==> src/rtl/pipelined_control_unit.sv <==
// LEGv8 pipelined control: decodes the ID opcode and carries its control word
// through ID/EX, EX/MEM and MEM/WB, with load-use bubble insertion and branch flush.
module pipelined_control_unit #(
    parameter int OPCODE_W = 11,
    parameter int REG_W    = 5,
    parameter int ZERO_REG = 31
) (
    input  logic                clk,
    input  logic                rst,
    input  logic                id_valid,
    input  logic [OPCODE_W-1:0] id_opcode,
    input  logic [REG_W-1:0]    id_rn,
    input  logic [REG_W-1:0]    id_rm,
    input  logic [REG_W-1:0]    id_rd,
    input  logic                flush,
    output logic                stall,
    output logic                id_illegal,
    output logic                ex_alusrc,
    output logic [1:0]          ex_aluop,
    output logic                mem_memread,
    output logic                mem_memwrite,
    output logic                mem_branch,
    output logic                mem_uncond,
    output logic                wb_regwrite,
    output logic                wb_memtoreg,
    output logic [REG_W-1:0]    ex_rd,
    output logic [REG_W-1:0]    mem_rd,
    output logic [REG_W-1:0]    wb_rd
);

    localparam logic [REG_W-1:0] ZERO_RD = REG_W'(ZERO_REG);

    typedef struct packed {
        logic             alusrc;
        logic [1:0]       aluop;
        logic             memread;
        logic             memwrite;
        logic             branch;
        logic             uncond;
        logic             regwrite;
        logic             memtoreg;
        logic [REG_W-1:0] rd;
    } ex_ctrl_t;

    typedef struct packed {
        logic             memread;
        logic             memwrite;
        logic             branch;
        logic             uncond;
        logic             regwrite;
        logic             memtoreg;
        logic [REG_W-1:0] rd;
    } mem_ctrl_t;

    typedef struct packed {
        logic             regwrite;
        logic             memtoreg;
        logic [REG_W-1:0] rd;
    } wb_ctrl_t;

    localparam ex_ctrl_t EX_BUBBLE = '{alusrc: 1'b0, aluop: 2'b00, memread: 1'b0,
                                       memwrite: 1'b0, branch: 1'b0, uncond: 1'b0,
                                       regwrite: 1'b0, memtoreg: 1'b0, rd: ZERO_RD};
    localparam mem_ctrl_t MEM_BUBBLE = '{memread: 1'b0, memwrite: 1'b0, branch: 1'b0,
                                         uncond: 1'b0, regwrite: 1'b0, memtoreg: 1'b0,
                                         rd: ZERO_RD};
    localparam wb_ctrl_t WB_BUBBLE = '{regwrite: 1'b0, memtoreg: 1'b0, rd: ZERO_RD};

    ex_ctrl_t  dec_ctrl;
    ex_ctrl_t  ex_d,  ex_q;
    mem_ctrl_t mem_d, mem_q;
    wb_ctrl_t  wb_d,  wb_q;
    logic      legal;
    logic      uses_rn;
    logic      uses_rm;

    // NOTE: every always_comb output gets a default before the case, so no path leaves it unassigned and no latch is inferred.
    always_comb begin
        dec_ctrl = EX_BUBBLE;
        legal    = 1'b1;
        uses_rn  = 1'b1;
        uses_rm  = 1'b0;
        casez (id_opcode)
            11'b11111000010: begin
                dec_ctrl.alusrc   = 1'b1;
                dec_ctrl.memtoreg = 1'b1;
                dec_ctrl.regwrite = 1'b1;
                dec_ctrl.memread  = 1'b1;
            end
            11'b11111000000: begin
                dec_ctrl.alusrc   = 1'b1;
                dec_ctrl.memwrite = 1'b1;
                uses_rm           = 1'b1;
            end
            11'b10110100???: begin
                dec_ctrl.branch = 1'b1;
                dec_ctrl.aluop  = 2'b01;
                uses_rm         = 1'b1;
            end
            11'b000101?????: begin
                dec_ctrl.uncond = 1'b1;
                uses_rn         = 1'b0;
            end
            11'b10001011000, 11'b11001011000, 11'b10001010000, 11'b10101010000: begin
                dec_ctrl.regwrite = 1'b1;
                dec_ctrl.aluop    = 2'b10;
                uses_rm           = 1'b1;
            end
            default: begin
                legal   = 1'b0;
                uses_rn = 1'b0;
            end
        endcase
        if (legal) dec_ctrl.rd = id_rd;
        // Invalid ID slots and illegal opcodes both travel as bubbles and read nothing.
        if (!id_valid) begin
            dec_ctrl = EX_BUBBLE;
            uses_rn  = 1'b0;
            uses_rm  = 1'b0;
        end
    end

    assign id_illegal = id_valid & ~legal;

    assign stall = id_valid & ex_q.memread & (ex_q.rd != ZERO_RD) &
                   ((uses_rn & (id_rn == ex_q.rd)) | (uses_rm & (id_rm == ex_q.rd)));

    always_comb begin
        ex_d  = dec_ctrl;
        mem_d = '{memread: ex_q.memread, memwrite: ex_q.memwrite, branch: ex_q.branch,
                  uncond: ex_q.uncond, regwrite: ex_q.regwrite, memtoreg: ex_q.memtoreg,
                  rd: ex_q.rd};
        wb_d  = '{regwrite: mem_q.regwrite, memtoreg: mem_q.memtoreg, rd: mem_q.rd};
        // Flush outranks stall: the branch in EX/MEM still retires into MEM/WB.
        if (flush) begin
            ex_d  = EX_BUBBLE;
            mem_d = MEM_BUBBLE;
        end else if (stall) begin
            ex_d = EX_BUBBLE;
        end
    end

    // NOTE: sequential state uses non-blocking assignments so all three stages sample the old values on the same edge.
    always_ff @(posedge clk or posedge rst) begin
        if (rst) begin
            ex_q  <= EX_BUBBLE;
            mem_q <= MEM_BUBBLE;
            wb_q  <= WB_BUBBLE;
        end else begin
            ex_q  <= ex_d;
            mem_q <= mem_d;
            wb_q  <= wb_d;
        end
    end

    assign ex_alusrc    = ex_q.alusrc;
    assign ex_aluop     = ex_q.aluop;
    assign ex_rd        = ex_q.rd;
    assign mem_memread  = mem_q.memread;
    assign mem_memwrite = mem_q.memwrite;
    assign mem_branch   = mem_q.branch;
    assign mem_uncond   = mem_q.uncond;
    assign mem_rd       = mem_q.rd;
    assign wb_regwrite  = wb_q.regwrite;
    assign wb_memtoreg  = wb_q.memtoreg;
    assign wb_rd        = wb_q.rd;

endmodule

==> config.mk <==
export PLATFORM = asap7
export DESIGN_NAME = pipelined_control_unit
export DESIGN_NICKNAME = d
export VERILOG_FILES = /design/src/rtl/pipelined_control_unit.sv
export SDC_FILE = /design/constraint.sdc
export NUM_CORES = 1
export LEC_CHECK = 0
export BUFFER_PORTS_ARGS = -buffer_cell BUFx3_ASAP7_75t_R
export CAP_MARGIN = 10
export CORE_MARGIN = 0.75
export CORE_UTILIZATION = 54
export CORNER = BC
export DETAILED_ROUTE_END_ITERATION = 8
export HOLD_SLACK_MARGIN = 5.0
export PLACE_DENSITY = 0.93
export RECOVER_POWER = 25
export SLEW_MARGIN = 40
export SYNTH_ARGS = -nofsm -noshare
export SYNTH_HDL_FRONTEND = slang
export SYNTH_SLANG_ARGS = --single-unit
export TNS_END_PERCENT = 30
==> constraint.sdc <==
# times in ps, capacitances in fF
create_clock -name clk -period 600 [get_ports clk]
set_clock_uncertainty 20 [all_clocks]
set_input_delay 60 -clock clk [delete_from_list [all_inputs] [get_ports clk]]
set_output_delay 60 -clock clk [all_outputs]
set_load 3 [all_outputs]
Word-level counts from Yosys, hierarchy flattened:

Cells that the tools add are included.

* $lt $le $gt $ge: 0
* bitwise operators: 8
* equality and inequality tests: 11
* div/mod/pow operators: 0
* $mul: 0
* muxes and demuxes: 17
* $add $sub $neg: 0
* reductions and logical operators: 6
* shift-type cells: 0

Operators by type and width (number)
* $eq A11 B11 Y1 const B: 6
* $mux W14: 3
* $mux W1: 11
* $mux W11: 1
* $eq A5 B5 Y1: 2
* $eq A8 B8 Y1 const B: 1
* $reduce_or A8 Y1: 1
* $reduce_or A7 Y1: 1
* $and A1 B1 Y1: 6
* $eq A6 B3 Y1 const B: 1
* $reduce_or A6 Y1: 1
* $mux W5: 1
* $ne A5 B5 Y1 const B: 1
* $reduce_or A5 Y1: 1
* $pmux W2 S2: 1
* $reduce_or A4 Y1: 1
* $reduce_or A2 Y1: 1
* $not A1 Y1: 1
* $or A1 B1 Y1: 1

* ROM bits: 0
* bits in latches: 0
* RAM bits: 0
* memories: 0
* output and inout bits: 26
* register bits: 32
* bits of input ports: 30

Logic depth before layout (Yosys ltp):

Gate-level depths: netlist of run 1.

* depth in word-level cells: 9
* depth in mapped cells: 7

Worst setup path after synthesis of run 1:

No wires, ideal clock.

* path type: input -> output
* start: input id_opcode[3]
* end: output id_illegal
* cell stages on the path: 6
* arrival time: 169.0 ps
* path slack: 351.0 ps
* cells stage by stage: INVx2 AND5x2 AND4x2 AOI21x1 AND2x4 AND2x2

* word-level cells in the longest chain between the ends: 5

Ends and longest elaborated chain
* start: declaration: RTL line 11 `input logic [OPCODE_W-1:0] id_opcode,`
* $eq A11 B11 Y1 / $eq A8 B8 Y1 (equally long branches): RTL line 83 `casez (id_opcode)`
* $reduce_or A8 Y1 (no source line) (*)
* $mux W1 (*): RTL line 83
* $not A1 Y1 (*): RTL line 123 `assign id_illegal = id_valid & ~legal;`
* $and A1 B1 Y1 (*): RTL line 123
* end: declaration: RTL line 17 `output logic id_illegal,`

Every way passes the cells marked *; elsewhere a longest branch is shown, timed or not.

Worst setup path in the final report of run 1:

* start: register ex_q, in the netlist ex_rd[1]
* end: output stall

* word-level cells in the longest chain between the ends: 4

Ends and longest elaborated chain
* start: declaration: RTL line 70 `ex_ctrl_t ex_d, ex_q;`
* start signal: assignment: RTL line 146 `ex_q <= EX_BUBBLE;`
* start signal: assignment: RTL line 150 `ex_q <= ex_d;`
* $eq A5 B5 Y1: RTL line 126 `((uses_rn & (id_rn == ex_q.rd)) | (uses_rm & (id_rm == ex_q.rd)));`
* $and A1 B1 Y1: RTL line 126
* $or A1 B1 Y1: RTL line 126
* $and A1 B1 Y1 (*): RTL line 125 `assign stall = id_valid & ex_q.memread & (ex_q.rd != ZERO_RD) &`
* end: declaration: RTL line 16 `output logic stall,`

Marked as above.

==> out/results.tsv, run 1 <==
metric	value	unit
vias in the first global route	1341	
CTS tree	done	
port bufs	55	
max-slew violation count	0	
Power per Cell Area	4615	nW/um^2
worst slew pin tran	44.41	ps
post-route ant nets	0	
setup TNS	0	ps
largest net degree at the start of global routing	12	
Netlist cell types	25	
r2r worst-path depth	7	
clock latency on the worst-skew pair	37	ps
reg-to-reg endpoint	ex_rd[2]	
nets	248	
Max IR drop VDD	1.984	mV
fin crit period	306.6	ps
Fillers	183	
n_diodes	0	
Tcrit/Tclk final	51.10	%
Switch Pwr	0.03330	mW
Register Area	10.99	um^2
crit start category	register	
HPWL after detailed placement	280.8	um
R2R Setup Slk	378	ps
pre-CTS setup slack	319.8	ps
Root Buffer Master	BUFx2	
FF+latch count, synth	29	
initial core utilization	56.08	%
total grt overflow	0	
cts repair resizes	0	
DR pass1 iterations	3	
Core Box Area	36.25	um^2
max frequency	3262	MHz
Placed Cells incl. Taps	254	
DRC	0	
Min-Delay Path Class	reg2reg	
Multi-input gate area	6.590	um^2
Clk pwr share	46.7	%
Leak	15.85	nW
crit path kind	reg2out	
vias per inst	5.106	
relative slew slack	86.12	%
P&R area growth vs syn	37.16	%
top-level I/O count	56	
logic gate share of total power	13.7	%
routability cong.	0.5197	
clk sinks	29	
Crit. Startpoint	ex_rd[1]	
site row count	22	
Max FO, Critical Path	6	
Ys Warns	1	
Setup crit end	stall	
Sw Ratio	25.88	%
synthesized area per cell	0.1484	um^2
Placed Area	27.06	um^2
vias post-DR	1343	
Internal Pwr Total	0.09535	mW
worst reg2reg path startpoint	ex_rd[1]	
Num CTS Buffers	5	
Die Ht	7.634	um
WP data arrival	227	ps
routed wire length	327	um
setup violators final	0	
wire per inst	1.243	um
cells after synthesis	137	
Setup WS post-layout	293.4	ps
Sequential Power Share	39.7	%
status	complete, no violations	
register area share after synthesis	54.09	%
Detailed Route Iter0 Violations	10	
Worst setup EP type	primary output	
post-route insts no fill	263	
Layout Cell Area excl Fill	27.88	um^2
die area	58.28	um^2
asr flop ratio synth	100.0	%
RSZ-0062 raised after global routing	false	
Clk pin slew, worst setup/hold paths	20	ps
H-tree depth	2	
post-synthesis instance area	20.33	um^2
clk buf depth	2	
share of layout cells above drive strength 1	38.81	%
final-report hold violation count	0	
Die X	7.634	um
first-pass GRT wire length	550	um
max-cap check violation count	0	
Data required, critical path	520	ps
Most used DFF post-synth	DFFASRHQNx1	
Total GRT Usage	7.788	%
power groups by stage:
stage,Combinational [mW],Clock (mW),Sequential (mW)
after CTS,0.0181,0.0608,0.0511
after global placement,0.0166,0,0.0527
after floorplan,0.00920,0,0.0527
final,0.0176,0.0600,0.0511
after global routing,0.0185,0.0635,0.0510
after detailed placement,0.0178,0,0.0527
worst max-delay path: stages, from the launching register on:
cell,delay (ps)
DFFASRHQNx1,60
XOR2x1,20
AND4x1,24
AND3x1,24
OAI21x1,10
AO21x2,26
INVx4,9
BUFx3,15
metrics by stage:
stage	util [%]	hold WS, ps	power (mW)
floorplan	-	10.83	0.06188
CTS	77.35	11.05	0.1299
detailed placement	74.66	11.15	0.07053
global placement	73.45	11.09	0.06925
global route	76.91	10.41	0.1330
finish	76.91	10.92	0.1287
kinds of logic (layout without fill, tap and decap cells):
group                  after synthesis  count (layout)  synth area share [%]
XOR/XNOR                            10              10                 8.106
flip-flops                          29              29                 54.09
AO/OA/AOI/OAI                        7               7                 3.659
other                                1              29                0.2152
buffers and inverters               50             104                 13.27
AND/OR/NAND/NOR                     40              40                 20.66
synthesized netlist by cell type (2+ instances only):
cell | count | area [um^2]
INVx1 | 35 | 1.531
DFFASRHQNx1 | 29 | 10.99
BUFx2 | 12 | 0.8748
AND3x1 | 7 | 0.6124
NOR2x1 | 7 | 0.6124
XOR2x2 | 7 | 1.123
NAND2x1 | 6 | 0.5249
OR5x1 | 6 | 0.6998
AND2x2 | 3 | 0.2624
AND4x1 | 3 | 0.3062
AND5x1 | 3 | 0.3499
XOR2x1 | 3 | 0.5249
AND4x2 | 2 | 0.2333
AO21x1 | 2 | 0.1750
AOI21x1 | 2 | 0.2333
final cells by class:
class | count | area share [%]
inverters | 37 | 6.015
repair buffers | 59 | 18.51
tie cells | 29 | 4.550
flip-flops and latches | 29 | 39.44
clock buffers | 8 | 3.243
well taps | 44 | 4.603
multi-input cells | 57 | 23.64
registers in the layout, indices dropped and copies added, names as in the netlist:
register and flops:
mem_memread 1, mem_q 1, mem_branch 1, wb_regwrite 1
mem_uncond 1, wb_memtoreg 1, ex_aluop 2, ex_rd 5
ex_alusrc 1, ex_q 4, wb_rd 5, mem_memwrite 1
mem_rd 5
cells in the final DEF (no fill, tap or decap):
cell type	n
DFFASRHQNx1	29
OAI21x1	1
OR5x1	6
INVx4	1
XOR2x1	3
BUFx12	2
AND3x1	7
AND5x1	3
AOI21x1	2
AND4x2	2
INVx1	35
NAND2x1	6
AND2x4	1
AO21x1	2
NOR2x1	7
BUFx6f	1
XOR2x2	7
AND2x2	3
AND5x2	1
TIEHIx1	29
OA211x2	1
BUFx3	54
BUFx2	10
INVx2	1
AO21x2	1
NOR3x1	1
AND4x1	3
what timing repair did:
| item | 4_1_cts | 5_1_grt |
|---|---|---|
| hold buffers | 1 | 0 |
| setup buffers | 0 | 0 |
| hold endpoints to repair | 3 | 0 |
worst min path at each step:
stage / from / to / slack [ps] / cells past startpoint
6_report: mem_q[6] / wb_regwrite / 11 / 1
5_1_grt: flush / mem_q[6] / 10 / 2
4_1_cts: mem_rd[2] / wb_rd[2] / 11 / 1
3_5_place_dp: mem_q[6] / wb_regwrite / 11 / 1
3_3_place_gp: mem_q[6] / wb_regwrite / 11 / 1
2_1_floorplan: mem_q[6] / wb_regwrite / 11 / 1
layer usage:
layer | vias up | track usage, % | wire length, um
M7 | - | 0 | 0
M6 | 0 | 0 | 0
M5 | 0 | 4.249 | 20
M4 | 27 | 5.384 | 51
M3 | 94 | 15.90 | 158
M2 | 677 | 12.98 | 97
M1 | 545 | - | -
Power figures use the tool's default switching activity.
==> run 2: changes to the inputs <==
--- a/config.mk
+++ b/config.mk
@@ -5,14 +5,15 @@
 export SDC_FILE = /design/constraint.sdc
 export NUM_CORES = 1
 export LEC_CHECK = 0
+export ABC_AREA = 1
 export BUFFER_PORTS_ARGS = -buffer_cell BUFx3_ASAP7_75t_R
 export CAP_MARGIN = 10
 export CORE_MARGIN = 0.75
-export CORE_UTILIZATION = 54
+export CORE_UTILIZATION = 48
 export CORNER = BC
 export DETAILED_ROUTE_END_ITERATION = 8
 export HOLD_SLACK_MARGIN = 5.0
-export PLACE_DENSITY = 0.93
+export PLACE_DENSITY = 0.86
 export RECOVER_POWER = 25
 export SLEW_MARGIN = 40
 export SYNTH_ARGS = -nofsm -noshare
==> constraint.sdc (replaced) <==
# times in ps, capacitances in fF
create_clock -name clk -period 270 [get_ports clk]
set_clock_uncertainty 20 [all_clocks]
set_input_delay 27 -clock clk [delete_from_list [all_inputs] [get_ports clk]]
set_output_delay 27 -clock clk [all_outputs]
set_load 3 [all_outputs]
==> out/results.tsv, run 2 <==
metric	value	unit	change
status	complete, no violations		
Worst setup EP type	primary output		
Most used DFF post-synth	DFFASRHQNx1		
vias in the first global route	1782		+33%
Setup WS post-layout	9.806	ps	-283.6 ps
Placed Cells incl. Taps	328		+29%
total grt overflow	0		unchanged
post-synthesis instance area	26.17	um^2	+29%
Die X	8.883	um	+16%
share of layout cells above drive strength 1	36.69	%	-2.1 points
H-tree depth	2		unchanged
port bufs	55		unchanged
commonest non-fill, non-tap cell in the layout	BUFx3		
wire per inst	1.072	um	-14%
vias per inst	4.768		-6.6%
routed wire length	388	um	+19%
Fillers	307		+68%
pre-CTS setup slack	46.28	ps	-273.5 ps
post-layout total power	0.3110	mW	+140%
max-slew violation count	0		unchanged
Crit. Startpoint	ex_rd[4]		
DRC	0		unchanged
n_diodes	0		unchanged
Max IR drop VDD	2.914	mV	+47%
Core Box Area	53.54	um^2	+48%
Commonest cells post-synth	48 x INVx1, 37 x NOR2x1, 29 x DFFASRHQNx1		
top-level I/O count	56		unchanged
largest net degree at the start of global routing	30		+18
Max FO, Critical Path	6		unchanged
cells after synthesis	205		+50%
Min-Delay Path Class	in2reg		
routability cong.	0.5205		+0.15%
worst reg2reg path startpoint	ex_rd[4]		
DR pass1 iterations	4		+1
Leak	19.86	nW	+25%
final-report hold violation count	0		unchanged
worst slew pin tran	111.9	ps	+67.53 ps
count leader, synth	INVx1		
hold path startpoint	id_opcode[1]		
most frequent cells in the layout	54 x BUFx3, 48 x INVx1, 37 x NOR2x1		
crit start category	register		
clk buf depth	2		unchanged
HPWL after detailed placement	327.5	um	+17%
setup TNS	0	ps	unchanged
Synth area leader	DFFASRHQNx1		
first-pass GRT wire length	672	um	+22%
Die Ht	8.883	um	+16%
Detailed Route Iter0 Violations	6		-4
RSZ-0062 raised after global routing	false		
M4 wire length	33	um	-35%
nets	337		+36%
clock latency on the worst-skew pair	36	ps	about the same
vias post-DR	1726		+29%
Clk pin slew, worst setup/hold paths	20	ps	about the same
Num CTS Buffers	5		unchanged
post-route ant nets	0		unchanged
Power per Cell Area	8753	nW/um^2	+90%
synthesized area per cell	0.1277	um^2	-14%
P&R area growth vs syn	35.77	%	
initial core utilization	48.88	%	-7.2 points
Placed Area	32.72	um^2	+21%
routed wl M3	204	um	+29%
max frequency	3843	MHz	
post-synth top area share	42.01	%	-12 points
Data required, critical path	223	ps	-297 ps
die area	78.91	um^2	+35%
M2 WL	127	um	+31%
post-route insts no fill	362		+38%
Netlist cell types	26		+4.0%
Tcrit/Tclk final	96.37	%	
max-cap check violation count	0		unchanged
clk sinks	29		unchanged
setup violators final	0		unchanged
relative slew slack	65.02	%	-21 points
site row count	27		+23%
WP data arrival	213	ps	-13 ps
fin crit period	260.2	ps	
Ys Warns	1		unchanged
CTS tree	done		
Total GRT Usage	6.744	%	-1.0 points
Root Buffer Master	BUFx2		
Top Metal Used	M5		
Layout Cell Area excl Fill	35.53	um^2	+27%
asr flop ratio synth	100.0	%	unchanged
crit path kind	reg2out		
register area share after synthesis	42.01	%	-12 points
leading post-synthesis cells by cell area	DFFASRHQNx1 42%, NOR2x1 12%, INVx1 8.0%		
FF+latch count, synth	29		unchanged
-- run 2: changes by cell type after synthesis, sizes merged, moves of 2 or more --
cell,before,now
AND3,7,4
AND4,5,0
AND5,4,1
AO21,3,1
AOI21,2,6
BUF,13,15
INV,37,52
NAND2,6,28
NAND3,0,9
NOR2,7,42
OAI21,1,6
OR5,6,0
XNOR2,0,4
XOR2,10,1
-- run 2: worst max-delay path, cell delays in order, from the launching register on --
cell and delay [ps]:
DFFASRHQNx1 64, XNOR2x1 25, NOR2x1 14, NAND3x1 19, NOR2x1 12, NOR2x1 13
NOR2x1 10, BUFx3 17
-- run 2: layout make-up --
cell class,count,area (um^2),share of cell area [%]
repair buffers,82,6.765,19.04
inverters,52,2.391,6.730
well taps,54,1.575,4.432
clock buffers,8,0.9477,2.667
multi-input cells,108,11.59,32.62
flip-flops and latches,29,10.99,30.94
tie cells,29,1.268,3.570
-- run 2: metrics by stage --
stage	hold WS, ps	utilization, %
6_report	7.290	66.37
5_1_grt	6.638	66.37
4_1_cts	5.058	66.15
3_5_place_dp	12.06	61.11
3_3_place_gp	11.03	61.11
2_1_floorplan	8.716	-
-- run 2: timing repair --
item                                    4_1_cts  5_1_grt
hold endpoints to repair                     51        4
hold buffers                                 24        2
setup buffers                                 0        0
gates resized for setup                       0        0
endpoints found under the setup margin        0        0
-- run 2: cell families after synthesis --
kind of cell	share of synthesized area [%]
AND/OR/NAND/NOR	35.10
flip-flops	42.01
buffers and inverters	13.54
XOR/XNOR	3.120
AO/OA/AOI/OAI	6.072
other	0.1671
-- run 2: final timing paths --
| path | end | slack, ps | depth (start not counted) |
|---|---|---|---|
| setup / recovery | stall | 10 | 7 |
| hold / removal | ex_q[6] | 7 | 4 |
| setup reg to reg | ex_q[7] | 44 | 8 |
| hold reg to reg | wb_regwrite | 12 | 1 |
| max in group asynchronous | ex_rd[3] | 152 | 5 |
| min in group asynchronous | wb_memtoreg | 23 | 5 |
-- run 2: per-layer routing --
layer,track usage [%],vias up
M7,0,-
M6,0,0
M5,3.718,0
M1,-,750
M3,15.09,79
M2,11.56,868
M4,2.435,29
-- run 2: power breakdown --
part           switching, mW  internal, mW
sequential          0.000221         0.113
clock                 0.0552        0.0827
combinational         0.0338        0.0259
==> run 3: changes to the inputs <==
--- a/config.mk
+++ b/config.mk
@@ -6,16 +6,16 @@
 export NUM_CORES = 1
 export LEC_CHECK = 0
 export ABC_AREA = 1
-export BUFFER_PORTS_ARGS = -buffer_cell BUFx3_ASAP7_75t_R
 export CAP_MARGIN = 10
 export CORE_MARGIN = 0.75
-export CORE_UTILIZATION = 48
+export CORE_UTILIZATION = 56
 export CORNER = BC
 export DETAILED_ROUTE_END_ITERATION = 8
+export DONT_BUFFER_PORTS = 1
 export HOLD_SLACK_MARGIN = 5.0
-export PLACE_DENSITY = 0.86
+export PLACE_DENSITY = 0.85
 export RECOVER_POWER = 25
-export SLEW_MARGIN = 40
+export SLEW_MARGIN = 30
 export SYNTH_ARGS = -nofsm -noshare
 export SYNTH_HDL_FRONTEND = slang
 export SYNTH_SLANG_ARGS = --single-unit
==> constraint.sdc (replaced) <==
# times in ps, capacitances in fF
create_clock -name clk -period 270 [get_ports clk]
set_clock_uncertainty 20 [all_clocks]
set_input_delay 81 -clock clk [delete_from_list [all_inputs] [get_ports clk]]
set_output_delay 81 -clock clk [all_outputs]
set_load 3 [all_outputs]
==> out/results.tsv, run 3 (synthesized netlist as in run 2, its figures left out) <==
metric	value	unit	change
max-cap check violation count	0		unchanged
Sw Ratio	27.29	%	-1.4 points
vias per inst	5.066		+6.2%
largest net degree at the start of global routing	21		-30%
Layout Cell Area excl Fill	31.39	um^2	-12%
Sequential Power Share	39.5	%	+3.0 points
Internal Pwr Total	0.2088	mW	-5.9%
post-route ant nets	0		unchanged
status	complete, but fails checks		
post-layout total power	0.2872	mW	-7.7%
Detailed Route Iter0 Violations	22		+16
Placed Area	29.83	um^2	-8.8%
Setup WS post-layout	-22.62	ps	-32.42 ps
max-slew violation count	0		unchanged
P&R area growth vs syn	19.94	%	
Die X	8.336	um	-6.2%
Data required, critical path	169	ps	-54 ps
crit path kind	reg2out		
Root Buffer Master	BUFx2		
relative slew slack	75.89	%	+11 points
Min-Delay Path Class	reg2reg		
pre-CTS setup slack	-6.267	ps	-52.55 ps
Leak	16.74	nW	-16%
CTS Hold Bufs	0		-100%
Clk pwr share	47.5	%	+3.2 points
wire per inst	1.197	um	+12%
Max FO, Critical Path	5		-1
total grt overflow	0		unchanged
CTS tree	done		
vias in the first global route	1654		-7.2%
DRC	0		unchanged
Total GRT Usage	7.290	%	+0.55 points
nets	283		-16%
crit start category	register		
logic gate share of total power	13.0	%	-6.2 points
max frequency	3417	MHz	-11%
DR pass1 iterations	3		-1
clock latency on the worst-skew pair	36	ps	about the same
WHS	11.19	ps	+3.904 ps
HPWL after detailed placement	314.3	um	-4.0%
Fillers	248		-19%
Switch Pwr	0.07837	mW	-12%
n_diodes	0		unchanged
clk buf depth	2		unchanged
Max IR drop VDD	2.636	mV	-9.5%
first-pass GRT wire length	632	um	-6.0%
routed wire length	364	um	-6.2%
Power per Cell Area	9148	nW/um^2	+4.5%
worst slew pin tran	77.17	ps	-34.77 ps
Clk pin slew, worst setup/hold paths	20	ps	about the same
fin crit period	292.6	ps	+32.42 ps
fin util	68.35	%	+2.0 points
failing checks	setup timing		
RSZ-0062 raised after global routing	true		
top-level I/O count	56		unchanged
initial core utilization	56.98	%	+8.1 points
die area	69.49	um^2	-12%
WP data arrival	192	ps	-22 ps
Num CTS Buffers	5		unchanged
Worst setup EP type	primary output		
Core Box Area	45.93	um^2	-14%
Tcrit/Tclk final	108.4	%	+12 points
cts repair resizes	0		unchanged
vias post-DR	1540		-11%
site row count	25		-7.4%
Die Ht	8.336	um	-6.2%
share of layout cells above drive strength 1	24.80	%	-12 points
H-tree depth	2		unchanged
post-route insts no fill	304		-16%
clk sinks	29		unchanged
most frequent cells in the layout	48 x INVx1, 34 x NOR2x1, 29 x DFFASRHQNx1, 29 x TIEHIx1, 27 x BUFx3		
routability cong.	0.5476		+5.2%
setup TNS	-26.12	ps	-26.12 ps
final-report hold violation count	0		unchanged
setup violators final	2		+2
commonest non-fill, non-tap cell in the layout	INVx1		
port bufs	0		-100%
Placed Cells incl. Taps	289		-12%
==> run 3: cell count changes in the layout (fill, tap and decap cells not counted), moves of 3 or more <==
cell / before / now
BUFx2: 33 / 5
BUFx3: 54 / 27
NOR2x1: 37 / 34
NOR2x2: 5 / 8
==> run 3: layer usage <==
layer | up-vias | GRT usage (%) | routed length [um]
M1 | 643 | - | -
M2 | 790 | 12.87 | 110
M3 | 80 | 14.94 | 177
M4 | 27 | 3.758 | 47
M5 | 0 | 4.268 | 27
M6 | 0 | 0 | 0
M7 | - | 0 | 0
==> run 3: worst max-delay path: stages, from the launching register on <==
cell,delay (ps)
DFFASRHQNx1,60
NAND2x1,11
NAND2x1,10
NOR2x1,14
NAND3x1,20
NOR2x1,11
NOR2x1,12
NOR2x1,15
==> run 3: layout make-up <==
cell class              count  area, um^2  area share, %
flip-flops and latches     29       10.99          35.02
inverters                  52       2.391          7.617
multi-input cells         108       11.82          37.67
well taps                  50       1.458          4.645
tie cells                  29       1.268          4.041
clock buffers               8      0.9477          3.019
repair buffers             28       2.508          7.989
==> run 3: power groups by stage <==
stage	sequential [mW]	combinational [mW]	clock, mW
floorplan	0.117	0.0326	0
global placement	0.117	0.0367	0
detailed placement	0.117	0.0371	0
CTS	0.113	0.0373	0.138
global route	0.113	0.0396	0.143
finish	0.114	0.0373	0.136
==> run 3: worst paths after layout <==
kind	endpoint	slack, ps	startpoint	cells after the start
hold / removal	wb_regwrite	11	mem_q[6]	1
setup reg to reg	ex_q[6]	35	ex_rd[1]	10
max in group asynchronous	mem_rd[4]	139	rst	2
setup / recovery	stall	-23	ex_rd[1]	7
hold reg to reg	wb_regwrite	11	mem_q[6]	1
min in group asynchronous	wb_memtoreg	25	rst	1
==> run 3: repair_timing <==
item | in CTS | in global routing
endpoints found under the setup margin | 2 | 2
pin swaps | 5 | 6
setup buffers | 4 | 3
